$ cat src/rtl/ttc_trigger_dispatcher_if.sv
// Trigger handoff between the TTC trigger dispatcher (master) and the
// acquisition controller (slave): qualified trigger pulse, type, number, ready.
interface ttc_trigger_dispatcher_if;
  logic        trigger;
  logic [4:0]  trig_type;
  logic [23:0] trig_num;
  logic        acq_ready;

  modport master (
    output trigger,
    output trig_type,
    output trig_num,
    input  acq_ready
  );

  modport slave (
    input  trigger,
    input  trig_type,
    input  trig_num,
    output acq_ready
  );
endinterface

$ cat src/rtl/ttc_trigger_dispatcher.sv
// Qualifies TTC L1As into one-cycle triggers with latched type/number and keeps drop statistics.
// Optional macro TRIG_HOLDOFF_EN selects holdoff_cfg instead of HOLDOFF_FIXED as holdoff length.
module ttc_trigger_dispatcher #(
  parameter int unsigned HOLDOFF_FIXED = 2
) (
  input  logic                             clk,
  input  logic                             reset,
  input  logic                             ttc_l1a,
  input  logic                             ttc_brdcst_strobe,
  input  logic [5:0]                       ttc_brdcst,
  input  logic [15:0]                      holdoff_cfg,
  input  logic                             clr_status,
  ttc_trigger_dispatcher_if.master         trig_if,
  output logic [15:0]                      missed_cnt,
  output logic                             missed_flag,
  output logic [2:0]                       state
);

  typedef enum logic [2:0] {
    ST_IDLE    = 3'b001,
    ST_ISSUE   = 3'b010,
    ST_HOLDOFF = 3'b100
  } state_e;

  state_e      state_q, state_d;
  logic        trigger_q, trigger_d;
  logic [4:0]  trig_type_q, trig_type_d;
  logic [23:0] trig_num_q, trig_num_d;
  logic [23:0] next_num_q, next_num_d;
  logic [2:0]  type_code_q, type_code_d;
  logic [15:0] hold_cnt_q, hold_cnt_d;
  logic [15:0] missed_cnt_q, missed_cnt_d;
  logic        missed_flag_q, missed_flag_d;

  logic        type_set;
  logic        ecr;
  logic        accept;
  logic        drop;
  logic [23:0] num_base;
  logic [15:0] hold_len;
  logic [4:0]  type_onehot;

`ifdef TRIG_HOLDOFF_EN
  assign hold_len = (holdoff_cfg == 16'd0) ? 16'd1 : holdoff_cfg;
`else
  logic unused_holdoff_cfg;
  assign unused_holdoff_cfg = ^holdoff_cfg;
  assign hold_len = 16'(HOLDOFF_FIXED);
`endif

  assign type_set = ttc_brdcst_strobe && (ttc_brdcst[5:3] == 3'b101);
  assign ecr      = ttc_brdcst_strobe && (ttc_brdcst == 6'b000010);
  // ECR acts before a coincident L1A, so the L1A numbers from the reset value.
  assign num_base = ecr ? 24'd1 : next_num_q;
  assign accept   = (state_q == ST_IDLE) && ttc_l1a && trig_if.acq_ready &&
                    (type_code_q != 3'd0);
  assign drop     = ttc_l1a && !accept;

  always_comb begin
    type_onehot = '0;
    case (type_code_q)
      3'd1:    type_onehot = 5'b00001;
      3'd2:    type_onehot = 5'b00010;
      3'd3:    type_onehot = 5'b00100;
      3'd4:    type_onehot = 5'b01000;
      default: type_onehot = '0;
    endcase
  end

  always_comb begin
    state_d       = state_q;
    trigger_d     = 1'b0;
    trig_type_d   = trig_type_q;
    trig_num_d    = trig_num_q;
    next_num_d    = num_base;
    type_code_d   = type_code_q;
    hold_cnt_d    = hold_cnt_q;
    missed_cnt_d  = missed_cnt_q;
    missed_flag_d = missed_flag_q;

    if (type_set) begin
      type_code_d = (ttc_brdcst[2:0] >= 3'd1 && ttc_brdcst[2:0] <= 3'd4) ?
                    ttc_brdcst[2:0] : 3'd0;
    end

    case (state_q)
      ST_IDLE: begin
        if (accept) begin
          state_d     = ST_ISSUE;
          trigger_d   = 1'b1;
          trig_type_d = type_onehot;
          trig_num_d  = num_base;
          next_num_d  = num_base + 24'd1;
        end
      end
      ST_ISSUE: begin
        state_d    = ST_HOLDOFF;
        hold_cnt_d = hold_len - 16'd1;
      end
      ST_HOLDOFF: begin
        if (hold_cnt_q == 16'd0) begin
          state_d = ST_IDLE;
        end else begin
          hold_cnt_d = hold_cnt_q - 16'd1;
        end
      end
      default: state_d = ST_IDLE;
    endcase

    if (clr_status) begin
      missed_cnt_d  = '0;
      missed_flag_d = 1'b0;
    end else if (drop) begin
      missed_flag_d = 1'b1;
      if (missed_cnt_q != '1) begin
        missed_cnt_d = missed_cnt_q + 16'd1;
      end
    end
  end

  always_ff @(posedge clk) begin
    if (reset) begin
      state_q       <= ST_IDLE;
      trigger_q     <= 1'b0;
      trig_type_q   <= '0;
      trig_num_q    <= '0;
      next_num_q    <= 24'd1;
      type_code_q   <= '0;
      hold_cnt_q    <= '0;
      missed_cnt_q  <= '0;
      missed_flag_q <= 1'b0;
    end else begin
      state_q       <= state_d;
      trigger_q     <= trigger_d;
      trig_type_q   <= trig_type_d;
      trig_num_q    <= trig_num_d;
      next_num_q    <= next_num_d;
      type_code_q   <= type_code_d;
      hold_cnt_q    <= hold_cnt_d;
      missed_cnt_q  <= missed_cnt_d;
      missed_flag_q <= missed_flag_d;
    end
  end

  assign trig_if.trigger   = trigger_q;
  assign trig_if.trig_type = trig_type_q;
  assign trig_if.trig_num  = trig_num_q;
  assign missed_cnt        = missed_cnt_q;
  assign missed_flag       = missed_flag_q;
  assign state             = state_q;

endmodule
$ cat src/flat_wrapper.sv
// flat-port wrapper written by rule: the top's interface ports become plain ports
module ttc_trigger_dispatcher_flat 
#(
  parameter int unsigned HOLDOFF_FIXED = 2
)
  (clk, reset, ttc_l1a, ttc_brdcst_strobe, ttc_brdcst, holdoff_cfg, clr_status, missed_cnt, missed_flag, state, trig_if_trigger, trig_if_trig_type, trig_if_trig_num, trig_if_acq_ready);
  ttc_trigger_dispatcher_if trig_if_i ();
  input  logic clk;
  input  logic reset;
  input  logic ttc_l1a;
  input  logic ttc_brdcst_strobe;
  input  logic [5:0] ttc_brdcst;
  input  logic [15:0] holdoff_cfg;
  input  logic clr_status;
  output logic [15:0] missed_cnt;
  output logic missed_flag;
  output logic [2:0] state;
  output wire logic [$bits(trig_if_i.trigger)-1:0] trig_if_trigger;
  output wire logic [$bits(trig_if_i.trig_type)-1:0] trig_if_trig_type;
  output wire logic [$bits(trig_if_i.trig_num)-1:0] trig_if_trig_num;
  input wire logic [$bits(trig_if_i.acq_ready)-1:0] trig_if_acq_ready;
  assign trig_if_trigger = trig_if_i.trigger;
  assign trig_if_trig_type = trig_if_i.trig_type;
  assign trig_if_trig_num = trig_if_i.trig_num;
  assign trig_if_i.acq_ready = trig_if_acq_ready;
  ttc_trigger_dispatcher #(.HOLDOFF_FIXED(HOLDOFF_FIXED)) u_core (.clk(clk), .reset(reset), .ttc_l1a(ttc_l1a), .ttc_brdcst_strobe(ttc_brdcst_strobe), .ttc_brdcst(ttc_brdcst), .holdoff_cfg(holdoff_cfg), .clr_status(clr_status), .trig_if(trig_if_i), .missed_cnt(missed_cnt), .missed_flag(missed_flag), .state(state));
endmodule
$ cat config.mk
export PLATFORM = asap7
export DESIGN_NAME = ttc_trigger_dispatcher_flat
export DESIGN_NICKNAME = d
export VERILOG_FILES = /design/src/rtl/ttc_trigger_dispatcher_if.sv /design/src/rtl/ttc_trigger_dispatcher.sv /design/src/flat_wrapper.sv
export SDC_FILE = /design/constraint.sdc
export NUM_CORES = 1
export LEC_CHECK = 0
export BUFFER_PORTS_ARGS = -buffer_cell BUFx2_ASAP7_75t_R
export CORE_MARGIN = 0.5
export CORE_UTILIZATION = 58
export CORNER = BC
export CTS_CLUSTER_SIZE = 10
export DETAILED_ROUTE_END_ITERATION = 7
export HOLD_SLACK_MARGIN = 8.0
export MAX_ROUTING_LAYER = M5
export PLACE_DENSITY = 0.82
export SKIP_CTS_REPAIR_TIMING = 1
export SYNTH_ARGS = -nofsm -noshare
export SYNTH_HDL_FRONTEND = slang
export SYNTH_SLANG_ARGS = --single-unit
$ cat constraint.sdc
# times in ps, capacitances in fF
create_clock -name clk -period 305 [get_ports clk]
set_clock_uncertainty 10 [all_clocks]
set_input_delay 91.5 -clock clk [delete_from_list [all_inputs] [get_ports clk]]
set_output_delay 91.5 -clock clk [all_outputs]
set_load 2 [all_outputs]
==> impl_results.md, run 1 <==
- Measured slew at the worst slew-check pin: 84.5 ps
- Post-synth ARST share: 0%
- Post-route ant nets: 0
- Fmax: roughly 4000 MHz
- Core area: approximately 110 µm²
- M3 usage: a little over a fifth
- First-pass GRT wire length: roughly 1.9 mm
- Filler Cell Count: a little under 600
- Multi-input logic area: between 30 and 40 µm²
- Syn-to-layout area delta: 12.8%
- Global routing usage on M4: approximately 2%
- Endpoints failing setup: 0
- R2R Setup Slk: 60 ps
- Cell chain of the critical path: INVx1 > BUFx2
- Clock sinks: between 90 and 100
- Critical path's slowest cell: DFFHQNx1
- RSZ-0062 raised after global routing: false
- Root Driver: BUFx2
- NumNets Final: around 610
- CP max stage delay: around 56 ps
- Crit path launch type: flop
- Hold Crit Class: flop to flop
- Yosys reg bits: a little over 90
- Setup ws final: 59.9 ps
- Critical path arrival: ~140 ps
- DRC: 0
- Standard-cell rows: 39
- FF/Latch Area: between 20 and 30 µm²
- Post-Syn Area: between 60 and 70 µm²
- Antenna Cells: 0
- Critical Path End Type: primary output
- Mapped Avg Cell Area: approximately 0.13 µm²
- GRT M2 Usage: 25.9%
- Final hold vios: 0
- Routed Wire Length: around 1.1 mm
- Critical path class: flop to primary output
- Tmin final: between 200 and 250 ps
- Max cap viols: 0
- Share of cells above drive strength 1: between 30% and 40%
- Setup_tns: 0 ps
- Synth cell count leaders: DFFHQNx1 (92), INVx1 (77), NAND2x1 (37)
- Setup WS pre-CTS: 13.2 ps
- Leak pwr: about 49 nW
- PwrDens: approximately 11000 nW/µm²
- CP max FO: 7
- Reg clk slew, reported paths: between 30 and 40 ps
- Detailed placement HPWL: around 800 µm
- GR peak layer: M2
- Crit path from: u_core.state[0]$_SDFFE_PP1P_
- Hold_sp: u_core.missed_flag$_SDFFE_PP0P_
- TritonRoute pass-1 iters: 4
- CTS Buf Count: 9
- TritonCTS clock tree: built
- GPL Wtd Cong: a little under 0.6
- Unique masters post-synth: 32
- DR iter-0 viols: 167
- Mapped Cells: ~520
- DIE HEIGHT: between 10 and 15 µm
- Ys flop type: DFFHQNx1
- Input/output buffers: 60
- Sequential fraction of the synthesis area: just over 40%
- Top cell type's share of synthesized area: 40.6%
- Power Total: between 0.0008 and 0.0009 W
- Vias per cell: between 7 and 8
- Vias: approximately 4700
- Grt ovf: 0
- Status: finished, final reports clean
- Worst-case clock buffer depth: 2
- Normalized max-slew margin: around three quarters
- Die ar.: ~140 µm²
- Ys Warns: 1
- Syn nets: 550
- Maximum vdd drop: about 0.0056 V
- WP data required: roughly 200 ps
- Post-DP Area: 72.3 µm²
- Post-synth top area cell: DFFHQNx1
- Synth area leaders: DFFHQNx1 (41%), INVx1 (5.1%), NAND2x1 (4.9%), OA211x2 (4.4%), AND3x1 (3.8%)
- Gr usage total: around 14%
- Die Wd: between 10 and 15 µm
- H-tree levels: 3
- # IOs: 78
- Cell area after layout: 74.5 µm²
- Most common cell in the netlist: DFFHQNx1
- Starting Density: 59.3%
- DR WL/cell: roughly 1.7 µm
- RR Startpoint: u_core.type_code_q[1]$_SDFFE_PP0P_
- Fin. max-slew vios: 0
- Final worst path period share: ~80%
- Later-pin clock latency in the skew report: approximately 49 ps
- Fin util: between 60% and 70%
- Number of global-route vias before repair: 4362
- Largest net degree at the start of global routing: 37
stage by stage:
stage | hold slack (ps) | std cells
2_1_floorplan | 25.2 | 522
3_3_place_gp | 26.4 | 650
3_5_place_dp | 26.6 | 650
4_1_cts | 27.8 | 666
5_1_grt | 29.9 | 666
6_report | 27.7 | 666
final cells by class:
type | count | share of cell area, %
Clock buffer | 16 | 2.97
Inverter | 77 | 4.52
Multi-Input combinational cell | 328 | 45.7
Sequential cell | 92 | 36.0
Tap cell | 78 | 3.05
Tie cell | 1 | 0.0587
Timing Repair Buffer | 74 | 7.67
final timing paths:
| path | endpoint | depth (start not counted) |
|---|---|---|
| worst max-delay path | state[0] | 2 |
| worst min-delay path | u_core.missed_flag$_SDFFE_PP0P_ | 1 |
| worst max register to register | u_core.next_num_q[13]$_SDFF_PP0_ | 7 |
| worst min register to register | u_core.missed_flag$_SDFFE_PP0P_ | 1 |
flip-flops by register name, indices dropped and copies added, names as in the netlist:
signal,count
u_core.trig_if.trig_num,24
u_core.missed_cnt,16
u_core.hold_cnt_q,16
u_core.trig_if.trig_type,4
u_core.next_num_q,24
u_core.trig_if.trigger,1
u_core.type_code_q,3
u_core.state,3
u_core.missed_flag,1
routing by layer:
| layer | vias to the layer above | wire length (µm) |
|---|---|---|
| M1 | 1886 | - |
| M2 | 2535 | 471 |
| M3 | 240 | 549 |
| M4 | 40 | 90 |
| M5 | 0 | 31 |
| M6 | 0 | 0 |
| M7 | - | 0 |
cell families (layout without fill, tap and decap cells):
family / after synthesis / count (layout) / synth area share, %
compound gates: 102 / 102 / 17.0
other cells: 1 / 1 / 0.0662
flops: 92 / 92 / 40.6
simple gates: 208 / 208 / 30.1
xor+xnor: 18 / 18 / 4.41
buf+inv: 101 / 167 / 7.79
critical path: cells and delay by family, from the launching register on:
family                 cells  cell delay, ps
buffers and inverters      2              39
DFF                        1              56
layout by cell type, fill, tap and decap left out, types with 3 or more instances in the layout:
cell      synthesis  routed
AND2x2           28      28
AND3x1           29      29
AND4x1           10      10
AND4x2            3       3
AND5x1            6       6
AO21x1           25      25
AOI211x1          5       5
AOI21x1          20      20
BUFx12            0       4
BUFx2            22      70
BUFx3             2      12
DFFHQNx1         92      92
INVx1            77      77
NAND2x1          37      37
NOR2x1           26      26
NOR3x1            5       5
OA211x2          25      25
OA21x2           16      16
OAI21x1          10      10
OR2x2            10      10
OR3x1            18      18
OR4x1            18      18
OR4x2             4       4
OR5x1             8       8
XNOR2x2          14      14
power breakdown:
group          switching (W)  internal (W)
sequential        0.00000266      0.000457
clock               0.000154      0.000184
combinational      0.0000240     0.0000154
total               0.000181      0.000656
Power figures use the tool's default switching activity.
==> run 2: changes to the inputs <==
==> constraint.sdc (replaced) <==
# times in ps, capacitances in fF
create_clock -name clk -period 230 [get_ports clk]
set_clock_uncertainty 10 [all_clocks]
set_input_delay 69 -clock clk [delete_from_list [all_inputs] [get_ports clk]]
set_output_delay 69 -clock clk [all_outputs]
set_load 2 [all_outputs]
==> run 2 against run 1 <==
Net effect: clock power is 5% lower; final area is 7.7% higher; register-to-register slack worse by 55 ps; critical endpoint is now u_core.next_num_q[23]$_SDFF_PP0_; non-clock buffer count is 61 higher; routed wire length is 3.8% higher; largest cell class unchanged; count of clock-buffer cells in the layout is 4 lower; power is 19% higher; global-route usage is 0.53 points higher; setup slack worse by 54 ps; core utilization is 5.1 points higher; critical path depth is 6 higher; hold slack worse by 0.12 ps.
==> impl_results.md, run 2 (synthesis gave the netlist of run 1 again) <==
- Reg clk slew, reported paths: about 31 ps
- Critical path class: flop to flop
- Setup ws final: between 5 and 6 ps
- Grt ovf: 0
- Tmin final: 224 ps
- Endpoints failing setup: 0
- Routed Wire Length: approximately 1.2 mm
- GPL Wtd Cong: approximately 0.60
- Filler Cell Count: 570
- Fmax: around 4500 MHz
- Setup WS pre-CTS: -27.8 ps
- Max cap viols: 0
- Largest net degree at the start of global routing: 26
- Leak pwr: roughly 58 nW
- Die ar.: ~140 µm²
- Worst-case clock buffer depth: 2
- CP max FO: 4
- Clock sinks: between 90 and 100
- Standard-cell rows: 39
- Number of global-route vias before repair: between 4000 and 5000
- Final worst path period share: 97.6%
- Worst setup path endpoint: u_core.next_num_q[23]$_SDFF_PP0_
- PwrDens: between 10000 and 15000 nW/µm²
- TritonRoute pass-1 iters: 4
- Input/output buffers: 60
- H-tree levels: 3
- Critical path's slowest cell: DFFHQNx1
- DRC: 0
- Critical Path End Type: flop
- Most frequent cells in the layout: DFFHQNx1 (92), INVx1 (75), BUFx2 (70)
- NumNets Final: ~670
- Share of cells above drive strength 1: 40.7%
- Vias: ~5000
- Commonest non-fill, non-tap cell in the layout: DFFHQNx1
- Antenna Cells: 0
- R2r endpoint: u_core.next_num_q[23]$_SDFF_PP0_
- DIE HEIGHT: approximately 12 µm
- TritonCTS clock tree: built
- Starting Density: about three fifths
- CP max stage delay: between 40 and 50 ps
- # IOs: 78
- Maximum vdd drop: ~0.0065 V
- Fin util: a little under three quarters
- Core area: ~110 µm²
- Gr usage total: approximately 15%
- Vias per cell: a little under 7
- WP data required: 258 ps
- RR Startpoint: u_core.next_num_q[4]$_SDFF_PP0_
- Cell area after layout: 80.2 µm²
- Status: finished, final reports clean
- Post-route ant nets: 0
- Cell chain of the critical path: OR2x6 > OR5x1 > AOI211x1 > BUFx3 > NAND2x2 > BUFx6f > OR3x1 > AOI21x1
- Cells on worst reg2reg path: 8
- Die Wd: ~12 µm
- Power Total: between 0.0009 and 0.001 W
- Measured slew at the worst slew-check pin: around 73 ps
- R2R Setup Slk: 6 ps
- Normalized max-slew margin: roughly 77%
- Syn-to-layout area delta: 21.4%
- Crit path from: u_core.next_num_q[4]$_SDFF_PP0_
- DR iter-0 viols: between 100 and 150
- Crit path launch type: flop
- First-pass GRT wire length: between 2 and 2.5 mm
- CTS Buf Count: 9
- Final hold vios: 0
- Detailed placement HPWL: between 800 and 900 µm
- Critical path arrival: between 200 and 300 ps
- DR WL/cell: between 1.5 and 2 µm
- Fin. max-slew vios: 0
- Root Driver: BUFx2
- Later-pin clock latency in the skew report: 49 ps
- Hold Crit Class: flop to flop
- Post-DP Area: around 79 µm²
-- run 2: changes by cell type in the layout (fill, tap and decap cells not counted), moves of 2 or more --
cell / before / now
NAND2x2: 0 / 3
AND3x1: 29 / 27
NAND2x1: 37 / 34
BUFx12: 4 / 0
BUFx6f: 2 / 12
INVx4: 0 / 2
BUFx3: 12 / 63
INVx1: 77 / 75
-- run 2: layout make-up --
cell class,instances,area (µm²),share of cell area (%)
multi-input cells,328,34.6,43.2
flip-flops and latches,92,26.8,33.4
repair buffers,135,11.6,14.5
inverters,77,3.46,4.31
well taps,78,2.27,2.84
clock buffers,12,1.28,1.60
clock inverters,1,0.0729,0.0909
tie cells,1,0.0437,0.0545
-- run 2: worst max-delay path, delay by kind of cell, from the launching register on --
| kind | cells | cell delay (ps) |
|---|---|---|
| AO/OA/AOI/OAI | 2 | 31 |
| AND/OR/NAND/NOR | 4 | 88 |
| buffers and inverters | 2 | 36 |
| flip-flops | 1 | 47 |
-- run 2: how the worst min path moves through the flow --
stage                                                from                         endpoint  slack (ps)  cells after the start
after detailed placement  u_core.missed_flag$_SDFFE_PP0P_  u_core.missed_flag$_SDFFE_PP0P_          27                      1
after floorplan           u_core.missed_flag$_SDFFE_PP0P_  u_core.missed_flag$_SDFFE_PP0P_          25                      1
after global routing                           clr_status  u_core.missed_flag$_SDFFE_PP0P_          27                      3
after CTS                 u_core.missed_flag$_SDFFE_PP0P_  u_core.missed_flag$_SDFFE_PP0P_          28                      1
after global placement    u_core.missed_flag$_SDFFE_PP0P_  u_core.missed_flag$_SDFFE_PP0P_          26                      1
final                     u_core.missed_flag$_SDFFE_PP0P_  u_core.missed_flag$_SDFFE_PP0P_          28                      1
-- run 2: per-layer routing --
metal / global-route usage, % / up-vias / wire length (µm) / part of all wire [%]
M7: - / - / 0 / 0
M6: - / 0 / 0 / 0
M5: 3.67 / 0 / 38 / 3.2
M4: 1.95 / 47 / 77 / 6.5
M3: 22.6 / 228 / 588 / 50
M2: 26.4 / 2643 / 483 / 41
M1: - / 2006 / - / -
-- run 2: power by group --
part           internal (W)  switching (W)
Sequential         0.000606     0.00000264
Clock              0.000129       0.000195
Combinational     0.0000279      0.0000356
Total              0.000762       0.000233
-- run 2: through the flow --
step                instances  TNS (ps)  hold WS [ps]
detailed placement        710      -654          26.7
CTS                       723         0          27.9
floorplan                 522      -137          25.2
finish                    724         0          27.5
global route              724    -0.407          27.2
global placement          710      -612          26.1
==> run 3: changes to the inputs <==
--- a/config.mk
+++ b/config.mk
@@ -6,14 +6,16 @@
 export NUM_CORES = 1
 export LEC_CHECK = 0
 export BUFFER_PORTS_ARGS = -buffer_cell BUFx2_ASAP7_75t_R
-export CORE_MARGIN = 0.5
+export CORE_MARGIN = 1.2
 export CORE_UTILIZATION = 58
 export CORNER = BC
 export CTS_CLUSTER_SIZE = 10
 export DETAILED_ROUTE_END_ITERATION = 7
+export GPL_TIMING_DRIVEN = 1
 export HOLD_SLACK_MARGIN = 8.0
 export MAX_ROUTING_LAYER = M5
 export PLACE_DENSITY = 0.82
+export RECOVER_POWER = 50
 export SKIP_CTS_REPAIR_TIMING = 1
 export SYNTH_ARGS = -nofsm -noshare
 export SYNTH_HDL_FRONTEND = slang
==> run 3 against run 2 <==
Net effect: fmax rose by 0.36%; critical endpoint is now u_core.hold_cnt_q[6]$_SDFFE_PP0P_; count of clock-buffer cells in the layout rose by 4; largest power group unchanged; core utilization rose by 1.7 points.
==> impl_results.md, run 3 (synthesis gave the netlist of run 1 again) <==
- Post-route ant nets: 0
- TritonCTS clock tree: built
- Endpoints failing setup: 0
- Dpl cells: roughly 700
- Most frequent cells in the layout: DFFHQNx1 (92), BUFx2 (81), INVx1 (75)
- First-pass GRT wire length: between 2 and 2.5 mm
- Clock sinks: 92
- Critical path class: flop to flop
- Critical path's slowest cell: DFFHQNx1
- DRC: 0
- Commonest non-fill, non-tap cell in the layout: DFFHQNx1
- CP max FO: 7
- TritonRoute pass-1 iters: 4
- Maximum vdd drop: ~0.0064 V
- Fin util: around three quarters
- Number of global-route vias before repair: 4737
- Fmax: 4470 MHz
- Critical path arrival: approximately 250 ps
- Grt ovf: 0
- CTS Buf Count: 9
- Final worst path period share: 97.2%
- Fin. max-slew vios: 0
- Cell chain of the critical path: AND3x1 > AND5x1 > NOR2x1 > AND5x1 > OR3x1 > AOI21x1
- GPL Wtd Cong: roughly 0.66
- RSZ-0062 raised after global routing: false
- Max cap viols: 0
- Worst-case clock buffer depth: 2
- Standard-cell rows: 38
- Hold Crit Class: input pin to flop
- Starting Density: between 60% and 70%
- DIE HEIGHT: 13.1 µm
- H-tree levels: 3
- Antenna Cells: 0
- Syn-to-layout area delta: 21.0%
- Gr usage total: 12.0%
- CP max stage delay: about 48 ps
- Normalized max-slew margin: approximately three quarters
- Core area: 109 µm²
- Leak pwr: 56.9 nW
- Routed Wire Length: 1.25 mm
- DR WL/cell: between 1.5 and 2 µm
- Share of cells above drive strength 1: between 40% and 50%
- Vias: between 4000 and 5000
- DR iter-0 viols: 113
- Input/output buffers: 60
- Crit path launch type: flop
- Largest net degree at the start of global routing: 21
- Most used cell, CP: AND5x1
- Measured slew at the worst slew-check pin: ~75 ps
- Die Wd: approximately 13 µm
- Final hold vios: 0
- Die ar.: between 150 and 200 µm²
- # IOs: 78
- Non-filler cells, final: 730
- PwrDens: around 12000 nW/µm²
- Final hold slack: ~31 ps
- Later-pin clock latency in the skew report: 49 ps
- NumNets Final: about 680
- Reg clk slew, reported paths: 31 ps
- Detailed placement HPWL: approximately 980 µm
- Status: finished, final reports clean
- WP data required: around 260 ps
- Vias per cell: 6.74
- Tmin final: roughly 220 ps
- Root Driver: BUFx2
- Critical Path End Type: flop
[run 3: cell count changes in the layout (fill, tap and decap cells not counted), sizes merged]
cell	delta
INV	-1
BUF	+9
[run 3: power breakdown]
part           internal, W  switching [W]  leakage, nW  total (W)
clock network     0.000129       0.000196         1.01   0.000325
registers         0.000605     0.00000253         15.1   0.000608
logic            0.0000273      0.0000358         40.8  0.0000631
total             0.000762       0.000234         56.9   0.000996
[run 3: worst paths after layout]
check	from	endpoint	slack (ps)	cells after the start
worst max-delay path	u_core.hold_cnt_q[1]$_SDFFE_PP0P_	u_core.hold_cnt_q[6]$_SDFFE_PP0P_	6	6
worst min-delay path	clr_status	u_core.missed_flag$_SDFFE_PP0P_	31	3
worst max register to register	u_core.hold_cnt_q[1]$_SDFFE_PP0P_	u_core.hold_cnt_q[6]$_SDFFE_PP0P_	6	6
worst min register to register	u_core.missed_flag$_SDFFE_PP0P_	u_core.missed_flag$_SDFFE_PP0P_	31	1
[run 3: per-layer routing]
layer	vias to the layer above	part of all wire (%)	GRT usage [%]	routed length [µm]
M1	2018	-	-	-
M2	2626	40	20.7	500
M3	238	49	18.8	610
M4	40	8.0	2.42	100
M5	0	3.2	3.15	40
M6	0	0	-	0
M7	-	0	-	0
[run 3: cell type report]
cell class,count,area [µm²]
Inverter,77,3.46
Multi-Input combinational cell,328,34.4
Sequential cell,92,26.8
Clock buffer,16,1.46
Tap cell,76,2.22
Tie cell,1,0.0437
Timing Repair Buffer,140,11.5
Fill cell,574,28.6
[run 3: worst max-delay path, delay by kind of cell (launching register included)]
family	cells	cell delay [ps]
simple gates	5	145
flops	1	48
compound gates	1	8
[run 3: through the flow]
stage	total power, W	TNS [ps]	cell area [µm²]	setup slack, ps
5_1_grt	0.00102	0	80.0	0.0739
3_3_place_gp	0.000695	-838	78.5	-27.9
3_5_place_dp	0.000696	-913	78.5	-28.3
6_report	0.000996	0	80.0	6.41
2_1_floorplan	0.000673	-137	66.7	-25.4
4_1_cts	0.000999	0	80.0	1.22
